`config.mk`:
```
export PLATFORM = ihp-sg13g2
export DESIGN_NAME = dac_sample_ctrl
export DESIGN_NICKNAME = d
export VERILOG_FILES = /design/src/rtl/dac_sample_ctrl.sv
export SDC_FILE = /design/constraint.sdc
export NUM_CORES = 1
export LEC_CHECK = 0
export BUFFER_PORTS_ARGS = -buffer_cell sg13g2_buf_2
export CAP_MARGIN = 10
export CORE_UTILIZATION = 50
export DETAILED_ROUTE_END_ITERATION = 6
export PLACE_DENSITY_LB_ADDON = 0.25
export RECOVER_POWER = 100
export SLEW_MARGIN = 20
export SYNTH_ARGS = -nofsm -noshare
export SYNTH_HDL_FRONTEND = slang
export SYNTH_SLANG_ARGS = --single-unit
export TNS_END_PERCENT = 1
```
`constraint.sdc`:
```
create_clock -name CLK -period 1.2 [get_ports CLK]
set_input_delay 0.24 -clock CLK [delete_from_list [all_inputs] [get_ports CLK]]
set_output_delay 0.24 -clock CLK [all_outputs]
set_load 0.005 [all_outputs]
```
`src/rtl/dac_sample_ctrl.sv`:
```
// rtl/dac_sample_ctrl.sv - PCM sample pacing, gain ramp and playback FSM for a sigma-delta DAC.
// Define DAC_SAMPLE_CTRL_SOFT_RAMP_EN for a soft gain ramp; otherwise gain jumps to target per tick.
module dac_sample_ctrl #(
  parameter int OSR       = 256,
  parameter int GAIN_STEP = 1
) (
  input  logic        CLK,
  input  logic        RESET_N,
  input  logic        ENABLE,
  input  logic        MUTE,
  input  logic [15:0] S_DATA,
  input  logic        S_VALID,
  output logic        S_READY,
  output logic [15:0] SDM_INVAL,
  output logic        SDM_RESET,
  output logic [7:0]  UNDERRUN_CNT,
  output logic [1:0]  STATE
);

  localparam int              CW        = $clog2(OSR);
  localparam logic [CW-1:0]   TICK_AT   = CW'(OSR - 1);
  localparam logic [8:0]      GAIN_FULL = 9'd256;
`ifdef DAC_SAMPLE_CTRL_SOFT_RAMP_EN
  localparam logic [8:0]      GAIN_START = 9'd0;
`else
  localparam logic [8:0]      GAIN_START = GAIN_FULL;
`endif

  typedef enum logic [1:0] {
    ST_IDLE  = 2'd0,
    ST_PRIME = 2'd1,
    ST_RUN   = 2'd2,
    ST_DRAIN = 2'd3
  } state_t;

  state_t             r_state;
  state_t             w_state_nxt;
  logic [CW-1:0]      r_cnt;
  logic [8:0]         r_gain;
  logic [8:0]         w_gain_nxt;
  logic [8:0]         w_gain_step;
  logic [8:0]         w_target;
  logic signed [15:0] r_hold;
  logic [15:0]        r_inval;
  logic               r_sdm_reset;
  logic [7:0]         r_underrun;
  logic               w_tick;
  logic               w_ready;
  logic               w_xfer;
  logic               w_underrun;
  logic signed [24:0] w_prod;

  assign w_tick   = ((r_state == ST_RUN) || (r_state == ST_DRAIN)) && (r_cnt == TICK_AT);
  assign w_target = ((r_state == ST_RUN) && !MUTE) ? GAIN_FULL : 9'd0;
  assign w_xfer   = w_ready && S_VALID;
  assign w_prod   = $signed({{9{r_hold[15]}}, r_hold}) * $signed({16'd0, r_gain});

`ifdef DAC_SAMPLE_CTRL_SOFT_RAMP_EN
  logic [9:0] w_up;
  assign w_up = {1'b0, r_gain} + 10'(GAIN_STEP);

  always_comb begin
    w_gain_step = w_target;
    if (w_target != 9'd0) begin
      w_gain_step = (w_up > 10'(GAIN_FULL)) ? GAIN_FULL : w_up[8:0];
    end else begin
      w_gain_step = (r_gain > 9'(GAIN_STEP)) ? (r_gain - 9'(GAIN_STEP)) : 9'd0;
    end
  end
`else
  assign w_gain_step = w_target;
`endif

  always_ff @(posedge CLK or negedge RESET_N) begin
    if (!RESET_N) begin
      r_state <= ST_IDLE;
    end else begin
      r_state <= w_state_nxt;
    end
  end

  always_comb begin
    w_state_nxt = r_state;
    w_ready     = 1'b0;
    w_gain_nxt  = r_gain;
    w_underrun  = 1'b0;
    case (r_state)
      ST_IDLE: begin
        if (ENABLE) w_state_nxt = ST_PRIME;
      end
      ST_PRIME: begin
        w_ready = 1'b1;
        if (S_VALID) begin
          w_state_nxt = ST_RUN;
          w_gain_nxt  = GAIN_START;
        end else if (!ENABLE) begin
          w_state_nxt = ST_IDLE;
        end
      end
      ST_RUN: begin
        w_ready = w_tick;
        if (w_tick) begin
          w_gain_nxt = w_gain_step;
          w_underrun = !S_VALID;
        end
        if (!ENABLE) w_state_nxt = ST_DRAIN;
      end
      ST_DRAIN: begin
        // ENABLE is ignored here; drain always completes to IDLE.
        if (w_tick) begin
          w_gain_nxt = w_gain_step;
          if (w_gain_step == 9'd0) w_state_nxt = ST_IDLE;
        end
      end
    endcase
  end

  always_ff @(posedge CLK or negedge RESET_N) begin
    if (!RESET_N) begin
      r_cnt       <= '0;
      r_gain      <= 9'd0;
      r_hold      <= 16'sd0;
      r_inval     <= 16'd0;
      r_sdm_reset <= 1'b1;
      r_underrun  <= 8'd0;
    end else begin
      if (((r_state == ST_RUN) || (r_state == ST_DRAIN)) && !w_tick) begin
        r_cnt <= r_cnt + CW'(1);
      end else begin
        r_cnt <= '0;
      end
      r_gain <= w_gain_nxt;
      if (w_xfer) r_hold <= $signed(S_DATA);
      if (w_underrun && (r_underrun != 8'hFF)) r_underrun <= r_underrun + 8'd1;
      r_inval     <= (w_state_nxt == ST_IDLE) ? 16'd0 : 16'(w_prod >>> 8);
      r_sdm_reset <= (w_state_nxt == ST_IDLE);
    end
  end

  assign S_READY      = w_ready;
  assign SDM_INVAL    = r_inval;
  assign SDM_RESET    = r_sdm_reset;
  assign UNDERRUN_CNT = r_underrun;
  assign STATE        = r_state;

endmodule

```
Word level (Yosys, flattened, before mapping)
Cells that the tools add are included.
- $add $sub $neg: 2
- multipliers: 1
- eq/ne operators: 7
- muxes and demuxes: 16
- reductions and logical operators: 15
- operators by type and width (cell ; number):
    two-way mux 9 bit ; 3
    multiplier 16 x 10 -> 24 bit ; 1
    case mux 9 bit (2 select lines) ; 1
    adder 8 x 1 -> 8 bit, second input constant ; 2
    two-way mux 16 bit ; 1
    two-way mux 2 bit ; 6
    zero test 9 bit ; 1
    == test 8 bit, second input constant ; 1
    two-way mux 8 bit ; 1
    inequality test 8 bit, second input constant ; 1
    case mux 2 bit (4 select lines) ; 1
    logical AND 1 bit ; 5
    == test 2 bit, second input constant ; 2
    zero test 2 bit ; 2
    zero test 1 bit ; 3
    AND reduction 3 bit ; 1
    == test 2 x 1 -> 1 bit, second input constant ; 1
    two-way mux 1 bit ; 2
    inequality test 2 x 1 -> 1 bit, second input constant ; 1
    inequality test 2 bit, second input constant ; 1
    case mux 1 bit (2 select lines) ; 1
    nonzero test 2 bit ; 1
    OR reduction 2 bit ; 1
    logical OR 1 bit ; 1
- bits in registers: 60
- input bits: 21
- output and inout bits: 28
- logic and storage cells: 48

Longest topological paths before layout
Gate-level depths: netlist of run 1.
- word-level depth: 9
- gate-level depth with buffers: 7
- mapped depth without buffers: 4

Worst setup path after synthesis of run 1
OpenSTA, ideal clock, no wires.
- path type: register to register
- start: register r_cnt[0]
- end: register r_inval[10] (netlist: SDM_INVAL[10])
- library setup time: 0.117 ns
- arrival time: 1.092 ns
- required time: 1.083 ns
- setup slack: -0.009 ns
- stages on the path, launching flop included: 6
- path buffers: 1
- period minus slack after synthesis: 1.209 ns
- cell sequence: dfrbpq_1 nand4_1 o21ai_1 a21oi_2 buf_4 and2_1
- longest elaborated chain between the ends: 6
- RTL lines (element ; line ; text):
    from (decl) ; 38 ; logic [CW-1:0] r_cnt;
    from (signal assigned) ; 128 ; r_cnt <= r_cnt + CW'(1);
    == test 8 bit ; 53 ; assign w_tick = ((r_state == ST_RUN) || (r_state == ST_DRAIN)) && (r_cnt == TICK_AT);
    logical AND 1 bit ; 53 ;
    two-way mux 2 bit ; 110 ; if (w_tick) begin
    case mux 2 bit (4 select lines) ; 87 ; case (r_state)
    zero test 2 bit ; 135 ; r_inval <= (w_state_nxt == ST_IDLE) ? 16'd0 : 16'(w_prod >>> 8);
    two-way mux 16 bit ; 135 ;
    to (signal assigned) ; 135 ;
    to (decl) ; 44 ; logic [15:0] r_inval;
Every way passes these cells.
A chain may end at the register's enable or synchronous reset.

Worst setup path in the final report of run 1
- start: register r_cnt[0]
- end: output S_READY
- longest elaborated chain between the ends: 3
- RTL lines (element ; line ; text):
    == test 8 bit ; 53 ;
    logical AND 1 bit ; 53 ;
    case mux 1 bit (2 select lines) ; 87 ;
    to (decl) ; 13 ; output logic S_READY,
Every way passes these cells.

==> impl_metrics.tcl, run 1 <==
set metrics [dict create \
    hold_path_end "STATE[0]" \
    syn2layout_area_growth_pct 19.4 \
    cp_data_arrival_time_ns 1.01 \
    antenna_found_initial 0 \
    hold_violations 0 \
    drv_fanout 0 \
    core_um2 8580 \
    rr_worst_depth 5 \
    whs_path_depth 3 \
    dpl_cell_area_um2 5160 \
    syn_avg_cell_area_um2 17.6 \
    maxCapViolCount 0 \
    grt_setup_unrepaired "true" \
    ctsHoldBuffers 0 \
    post-route-cell-area_um2 5390 \
    wirelength_um 8720 \
    setup_ws_ns -0.0526 \
    viasPerCell 6.00 \
    synth_area_leaders "dfrbpq_1, nand3_1, nand4_1" \
    crit_fanout 6 \
    power_frac_clock_pct 14.7 \
    port_buffers 48 \
    setup_violations 2 \
    period_share_pct 104 \
    violations "setup timing" \
    cts_tree "built" \
    gp_congestion 0.475 \
    p_leak_nw 225 \
    worstReg2RegStart "STATE[0]" \
    hold_class "in -> reg" \
    hpwl_um 6400 \
    drive_gt1_share_pct 14.7 \
    p_seq_share_pct 65.2 \
    cp-end-kind "primary output" \
    wl_per_cell_um 24.7 \
    boundaryPins 49 \
    max_slew.worst_pin.slew_ns 0.271 \
    ys_ff_latch 52 \
    cts.clk_slew.worst_paths_ns 0.05 \
    htreeDepth 3 \
    netSwitchingPower_w 0.00109 \
    final-max-slew-violation-count 0 \
    start_util_pct 52.6 \
    cts_buffers 9 \
    grt_pass1_wl_um 14000 \
    tns_ns -0.0554 \
    cts.path.max_buffers 2 \
    root_buffer "buf_4" \
    cts_sinks 52 \
    dp_worst_setup_slack_ns 0.0298 \
    crit_type "reg -> out" \
    drtAntennaViolNets 0 \
    taps 0 \
    post-route-util_pct 62.8 \
    insertion_delay_ns 0.24 \
    finalClockSkew_ns 0.00728 \
    syn_area_um2 4520 \
    powerDensity_nw_per_um2 883 \
    outcome "finished with violations" \
    slew_headroom_pct 89.2 \
    syn-num-nets 278 \
    yosysSeqAreaShare_pct 56.4 \
    final_nets 369 \
    grt_overflow 0 \
    combPwrFrac_pct 20.0 \
    grt_use_total_pct 7.35 \
    period_needed_ns 1.25 \
    syn_inst 257 \
    timing.hold.ws_ns 0.192 \
    vdd_ir_drop_max_uv 9310 \
    yosysTopAreaCell "dfrbpq_1" \
    die-width_um 130 \
    grt_max_degree 9 \
    swShare_pct 23.0 \
    nFillCells 464 \
    required_ns 0.96 \
    timing.rr.end "SDM_INVAL[3]" \
    drc_errors 0 \
    vias 2119 \
    crit_path_start_kind "flip-flop" \
    yosysUniqueCellTypes 27 \
    p_int_w 0.00367 \
    die_h_um 130 \
    die-area_um2 16900 \
    synth_warnings 1 \
    drt_iter0_markers 136 \
    grt_pass1_vias 2220 \
    min_from "ENABLE" \
    first_pass_iters 4 \
    max_freq_ghz 0.798 \
    yosysTopAreaCellShare_pct 56.4 \
    antenna_cells 0 \
    r2r_setup_slack_ns 0 \
    fp-row-count 24 \
]
## Yosys cell counts, drive strengths merged
cell,count
nand2b,2
xor2,4
nor2b,1
nand3,38
nor2,8
a21oi,4
mux2,1
xnor2,8
o21ai,7
nand4,23
nor3,2
and2,19
and4,2
buf,16
a21o,4
dfrbpq,52
a22oi,16
nand3b,2
inv,8
or2,16
nor4,1
and3,2
nand2,21
## layout make-up
cell class,instances,area (µm²),share of cell area [%]
multi-input cells,181,1790,33.3
clock buffers,12,152,2.83
inverters,8,45.4,0.841
flip-flops and latches,52,2560,47.5
clock inverters,4,21.8,0.404
repair buffers,96,815,15.1
## routing by layer
metal	routed length (µm)	GRT usage, %
Metal4	332	0.138
Metal3	3620	10.6
Metal5	0	0
Metal2	4770	20.0
## layout by cell type (no fill, tap or decap)
master    netlist  routed
and3_1          2       2
nand2b_1        2       2
a21oi_1         3       4
buf_4           1      12
nor2b_1         1       1
buf_8           0       3
and2_1         19      19
buf_2           1      26
or2_1          16      16
xor2_1          4       4
dfrbpq_1       52      44
nor2_1          8       8
nand4_1        23      23
and4_1          2       2
a22oi_1        16      16
nand3b_1        2       2
dfrbpq_2        0       8
mux2_1          1       1
nand2_1        21      21
a21o_1          4       4
nand3_1        38      38
nor3_1          1       1
o21ai_1         7       7
inv_1           8      11
nor3_2          1       1
nor4_2          1       1
xnor2_1         8       8
inv_2           0       1
buf_1          14      67
## cells by family after synthesis
family                 Yosys count  synth area share, %
AND/OR/NAND/NOR                137                 28.3
flip-flops                      52                 56.4
AO/OA/AOI/OAI                   31                 7.30
buffers and inverters           24                 3.74
XOR/XNOR                        12                 3.86
multiplexers                     1                0.402
## worst max-delay path, cell delays in order (launching register included)
cell and delay (ns):
dfrbpq_2 0.22, and4_1 0.18, nand3b_1 0.13, o21ai_1 0.13, buf_2 0.11
## worst max path at each step
stage,start,endpoint,slack (ns),cells past startpoint
floorplan,r_cnt[2],SDM_INVAL[10],0.005,5
global placement,r_cnt[5],r_hold[6],0.07,7
detailed placement,r_cnt[1],r_hold[15],0.03,6
CTS,r_cnt[4],S_READY,-0.07,5
global route,r_cnt[4],S_READY,-0.18,5
finish,r_cnt[0],S_READY,-0.05,4
## power groups by stage
stage                     registers (W)  logic (W)  clock network [W]
after CTS                       0.00311    0.00102           0.000719
after global routing            0.00315    0.00108           0.000775
after global placement          0.00313   0.000966                  0
after detailed placement        0.00314   0.000996                  0
final                           0.00311   0.000955           0.000701
after floorplan                 0.00309   0.000587                  0
## flip-flops by register name (all words and copies together) (netlist names)
name          count
SDM_INVAL        16
r_hold           16
UNDERRUN_CNT      8
r_cnt             8
STATE             2
SDM_RESET         1
r_gain            1
## metrics by stage
| stage | instances | power [W] |
|---|---|---|
| 3_5_place_dp | 329 | 0.00414 |
| 3_3_place_gp | 329 | 0.00409 |
| 4_1_cts | 351 | 0.00485 |
| 2_1_floorplan | 257 | 0.00368 |
| 6_report | 353 | 0.00476 |
| 5_1_grt | 353 | 0.00500 |
## repair_timing
action,in CTS,in global routing
pin swaps,2,24
setup buffers,6,2
resized for setup,6,15
setup endpoints to repair,1,38
Power figures use the tool's default switching activity.
==> inputs of run 2 (changes only) <==
CORE_ASPECT_RATIO = 0.75   (was default)
PLACE_DENSITY = 0.75   (was default)
PLACE_DENSITY_LB_ADDON = default   (was 0.25)
==> run 2 against run 1 <==
Compared with the run above:
- the flow still finishes with violations (setup timing)
- first-iteration DRC count increased by 4.4%
- clock power decreased by 1%
- cell area decreased by 0.30%
- wire length decreased by 1.8%
- worst setup slack improved by 0.014 ns
- largest power group unchanged
- die area increased by 0.41%
==> impl_metrics.tcl, run 2 (synthesized netlist as in run 1, its figures left out) <==
set metrics [dict create \
    post-route-util_pct 61.9 \
    antenna_cells 0 \
    core_um2 8690 \
    port_buffers 48 \
    hold_class "in -> reg" \
    cts.clk_slew.worst_paths_ns 0.05 \
    boundaryPins 49 \
    grt_max_degree 9 \
    grt_setup_unrepaired "true" \
    die-width_um 145 \
    maxCapViolCount 0 \
    final_nets 373 \
    grt_overflow 0 \
    final-max-slew-violation-count 0 \
    cts.path.max_buffers 2 \
    power_frac_clock_pct 14.5 \
    mostFrequentLayoutCells "buf_1, dfrbpq_1, nand3_1" \
    drive_gt1_share_pct 14.6 \
    grt_pass1_wl_um 13800 \
    cp-end-kind "primary output" \
    p_leak_nw 236 \
    hold_violations 0 \
    viasPerCell 5.97 \
    setup_ws_ns -0.0381 \
    hpwl_um 6380 \
    combPwrFrac_pct 20.4 \
    wl_per_cell_um 24.0 \
    max_freq_ghz 0.808 \
    drv_fanout 0 \
    final_common_cell "buf_1" \
    critPathSlowestCell "dfrbpq_2" \
    drtAntennaViolNets 0 \
    p_seq_share_pct 65.1 \
    period_needed_ns 1.24 \
    powerDensity_nw_per_um2 886 \
    crit_buf_inv 2 \
    antenna_found_initial 0 \
    drc_errors 0 \
    insertion_delay_ns 0.24 \
    grt_pass1_vias 2213 \
    cts_sinks 52 \
    finalClockSkew_ns 0.00887 \
    swShare_pct 22.7 \
    setup_violations 1 \
    violations "setup timing" \
    period_share_pct 103 \
    vdd_ir_drop_max_uv 6700 \
    crit_chain "nand4_1, buf_2, nand3b_1, o21ai_1, buf_2" \
    nFillCells 452 \
    fp-row-count 21 \
    die_h_um 117 \
    htreeDepth 3 \
    wirelength_um 8570 \
    die-area_um2 17000 \
    slew_headroom_pct 89.5 \
    taps 0 \
    cp_data_arrival_time_ns 1.00 \
    root_buffer "buf_4" \
    cp_slowest_stage_delay_ns 0.19 \
    tns_ns -0.0381 \
    grt_use_total_pct 7.09 \
    p_int_w 0.00368 \
    outcome "finished with violations" \
    syn2layout_area_growth_pct 19.0 \
    vias 2133 \
    first_pass_iters 4 \
    required_ns 0.96 \
    cts_tree "built" \
    start_util_pct 52.0 \
    netSwitchingPower_w 0.00108 \
    crit_path_start_kind "flip-flop" \
    gp_congestion 0.486 \
    crit_type "reg -> out" \
    crit_family "simple AND/OR/NAND/NOR gates" \
    max_slew.worst_pin.slew_ns 0.264 \
    drt_iter0_markers 142 \
    crit_fanout 2 \
    critPathMostFrequentCell "buf_2" \
    cts_buffers 9 \
]
[run 2: area by class of cell]
type / instances / area [µm²] / share of cell area [%]
clock buffer: 12 / 152 / 2.84
timing repair buffer: 100 / 795 / 14.8
sequential: 52 / 2560 / 47.7
clock inverter: 4 / 21.8 / 0.405
multi-input combinational: 181 / 1800 / 33.5
inverter: 8 / 43.5 / 0.810
[run 2: worst paths after layout]
path                            startpoint               to  slack, ns  cells after the start
setup / recovery                  r_cnt[4]          S_READY      -0.04                      5
hold / removal                      ENABLE         STATE[0]       0.20                      3
setup reg to reg                  STATE[1]     SDM_INVAL[5]       0.03                      5
hold reg to reg            UNDERRUN_CNT[5]  UNDERRUN_CNT[5]       0.29                      1
max in group asynchronous          RESET_N        r_hold[5]       0.46                      3
min in group asynchronous          RESET_N         STATE[0]       0.24                      1
[run 2: repair_timing]
action,4_1_cts,5_1_grt
pin swaps,2,15
setup buffers,6,2
gates cloned,0,0
setup endpoints to repair,1,37
resized for setup,5,7
hold buffers,0,0
[run 2: tightest hold or removal path, stage by stage]
cell	delay [ns]
buf_2	0.07
nand2b_1	0.05
o21ai_1	0.06
[run 2: metal layers]
| layer | wire, µm | part of all wire, % | GRT usage [%] | vias to the layer above |
|---|---|---|---|---|
| Metal5 | 0 | 0 | 0 | - |
| Metal4 | 211 | 2.5 | 0 | 0 |
| Metal3 | 3970 | 46 | 11.5 | 44 |
| Metal2 | 4380 | 51 | 17.6 | 942 |
| Metal1 | - | - | - | 1147 |
[run 2: power groups by stage]
| stage | Combinational [W] | Sequential (W) | Clock [W] |
|---|---|---|---|
| detailed placement | 0.00101 | 0.00313 | 0 |
| global placement | 0.000981 | 0.00312 | 0 |
| floorplan | 0.000587 | 0.00309 | 0 |
| finish | 0.000970 | 0.00310 | 0.000691 |
| global route | 0.00110 | 0.00314 | 0.000777 |
| CTS | 0.00103 | 0.00310 | 0.000711 |
[run 2: through the flow]
stage / instance area, µm² / hold WS [ns] / power [W] / setup slack (ns) / instances
5_1_grt: 5370 / 0.192 / 0.00501 / -0.133 / 357
3_5_place_dp: 5180 / 0.285 / 0.00414 / 0.0365 / 333
4_1_cts: 5410 / 0.195 / 0.00484 / -0.0580 / 355
6_report: 5370 / 0.204 / 0.00476 / -0.0381 / 357
3_3_place_gp: 5180 / 0.279 / 0.00410 / 0.0482 / 333
2_1_floorplan: 4530 / 0.266 / 0.00368 / 0.00542 / 257
==> inputs of run 3 (changes only) <==
PLACE_DENSITY = 0.72   (was 0.75)
SETUP_SLACK_MARGIN = 0.2   (was default)
clock period = 1.5 ns   (was 1.2 ns; I/O delays follow)
==> run 3 against run 2 <==
Compared with the run above:
- the flow now finishes without violations
- sequential power down 21%
- clock-buffer cell count down 3
- via count down 1.5%
- sequential share of layout area up 0.50 points
- utilization down 0.69 points
- worst hold slack better by 0.077 ns
- combinational power down 14%
- highest routed layer unchanged
==> impl_metrics.tcl, run 3 (synthesized netlist as in run 1, its figures left out) <==
set metrics [dict create \
    drive_gt1_share_pct 12.5 \
    antenna_cells 0 \
    nFillCells 479 \
    outcome "finished, final reports clean" \
    period_needed_ns 1.34 \
    hold_class "in -> reg" \
    first_pass_iters 4 \
    cts_buffers 9 \
    crit_start "r_cnt[6]" \
    insertion_delay_ns 0.24 \
    die-width_um 145 \
    ctsHoldBuffers 0 \
    final_nets 371 \
    powerDensity_nw_per_um2 715 \
    grt_pass1_vias 2206 \
    cts.clk_slew.worst_paths_ns 0.05 \
    slew_headroom_pct 87.1 \
    grt_pass1_wl_um 14100 \
    cp_data_arrival_time_ns 1.46 \
    viasPerCell 5.97 \
    maxCapViolCount 0 \
    mostFrequentLayoutCells "buf_1, dfrbpq_1, nand3_1" \
    port_buffers 48 \
    drtAntennaViolNets 0 \
    antenna_found_initial 0 \
    wirelength_um 8720 \
    grt_setup_unrepaired "true" \
    fp-row-count 21 \
    setup_violations 0 \
    grt_max_degree 9 \
    hold_violations 0 \
    root_buffer "buf_4" \
    die_h_um 117 \
    core_um2 8690 \
    gp_congestion 0.479 \
    worstReg2RegStart "r_cnt[6]" \
    die-area_um2 17000 \
    drv_fanout 0 \
    boundaryPins 49 \
    required_ns 1.62 \
    cp-end-kind "flip-flop" \
    final-max-slew-violation-count 0 \
    vias 2100 \
    taps 0 \
    final_common_cell "buf_1" \
    cts.path.max_buffers 2 \
    max_slew.worst_pin.slew_ns 0.323 \
    min_from "ENABLE" \
    syn2layout_area_growth_pct 17.7 \
    grt_use_total_pct 7.25 \
    start_util_pct 52.0 \
    p_leak_nw 234 \
    cts_tree "built" \
    finalClockSkew_ns 0.00752 \
    dpl_cell_area_um2 5110 \
    htreeDepth 3 \
    vdd_ir_drop_max_uv 8390 \
    crit_fanout 6 \
    grt_overflow 0 \
    crit_path_start_kind "flip-flop" \
    post-route-cell-area_um2 5310 \
    drt_iter0_markers 125 \
    wl_per_cell_um 24.8 \
    crit_type "reg -> reg" \
    timing.hold.ws_ns 0.280 \
    hpwl_um 6370 \
    cts_sinks 52 \
    tns_ns 0 \
    drc_errors 0 \
    max_freq_ghz 0.747 \
    period_share_pct 89.2 \
]
-- run 3: changes by cell type in the layout (fill, tap and decap cells not counted) --
cell,previous run,this run
inv_2,0,1
inv_1,12,11
a21oi_1,3,4
buf_1,71,74
buf_2,30,23
dfrbpq_2,8,7
dfrbpq_1,44,45
buf_4,11,10
and4_1,2,1
a21oi_2,1,0
and4_2,0,1
-- run 3: where the power goes --
group | switching [W] | internal (W)
Clock | 0.000296 | 0.000229
Sequential | 0.000124 | 0.00232
Combinational | 0.000449 | 0.000382
Total | 0.000869 | 0.00293
-- run 3: final timing paths --
kind	end	slack, ns	depth (start not counted)
worst max-delay path	UNDERRUN_CNT[6]	0.16	7
worst min-delay path	STATE[0]	0.28	3
worst max register to register	UNDERRUN_CNT[6]	0.16	7
worst min register to register	UNDERRUN_CNT[3]	0.30	1
max in group asynchronous	r_hold[9]	0.63	3
min in group asynchronous	SDM_INVAL[15]	0.32	1
-- run 3: per-stage QoR --
step	setup slack, ns	power [W]	instances	utilization (%)
2_1_floorplan	0.274	0.00292	257	-
3_3_place_gp	0.273	0.00325	325	58.8
3_5_place_dp	0.222	0.00329	325	58.8
4_1_cts	0.189	0.00387	346	61.6
5_1_grt	0.0507	0.00401	352	61.2
6_report	0.162	0.00380	352	61.2
-- run 3: cell type report --
cell class | count | area [µm²] | share of cell area [%]
Sequential cell | 52 | 2560 | 48.2
Multi-Input combinational cell | 181 | 1800 | 33.8
Timing Repair Buffer | 98 | 760 | 14.3
Clock buffer | 9 | 131 | 2.46
Inverter | 8 | 45.4 | 0.854
Clock inverter | 4 | 21.8 | 0.410
-- run 3: metal layers --
layer	part of all wire [%]	global-route usage [%]	routed length (µm)
Metal2	52	18.3	4520
Metal3	46	11.6	4040
Metal4	1.8	0	154
Metal5	0	0	0
-- run 3: timing repair --
item,4_1_cts,5_1_grt
setup buffers,8,6
gates resized for setup,13,3
setup endpoints to repair,1,40
pin swaps,3,4
-- run 3: critical path: stages, from the launching register on --
cell and delay, ns:
dfrbpq_2 0.21, nand4_1 0.14, buf_1 0.10, buf_1 0.07
buf_1 0.11, nor3_2 0.20, nand4_1 0.22, mux2_1 0.18
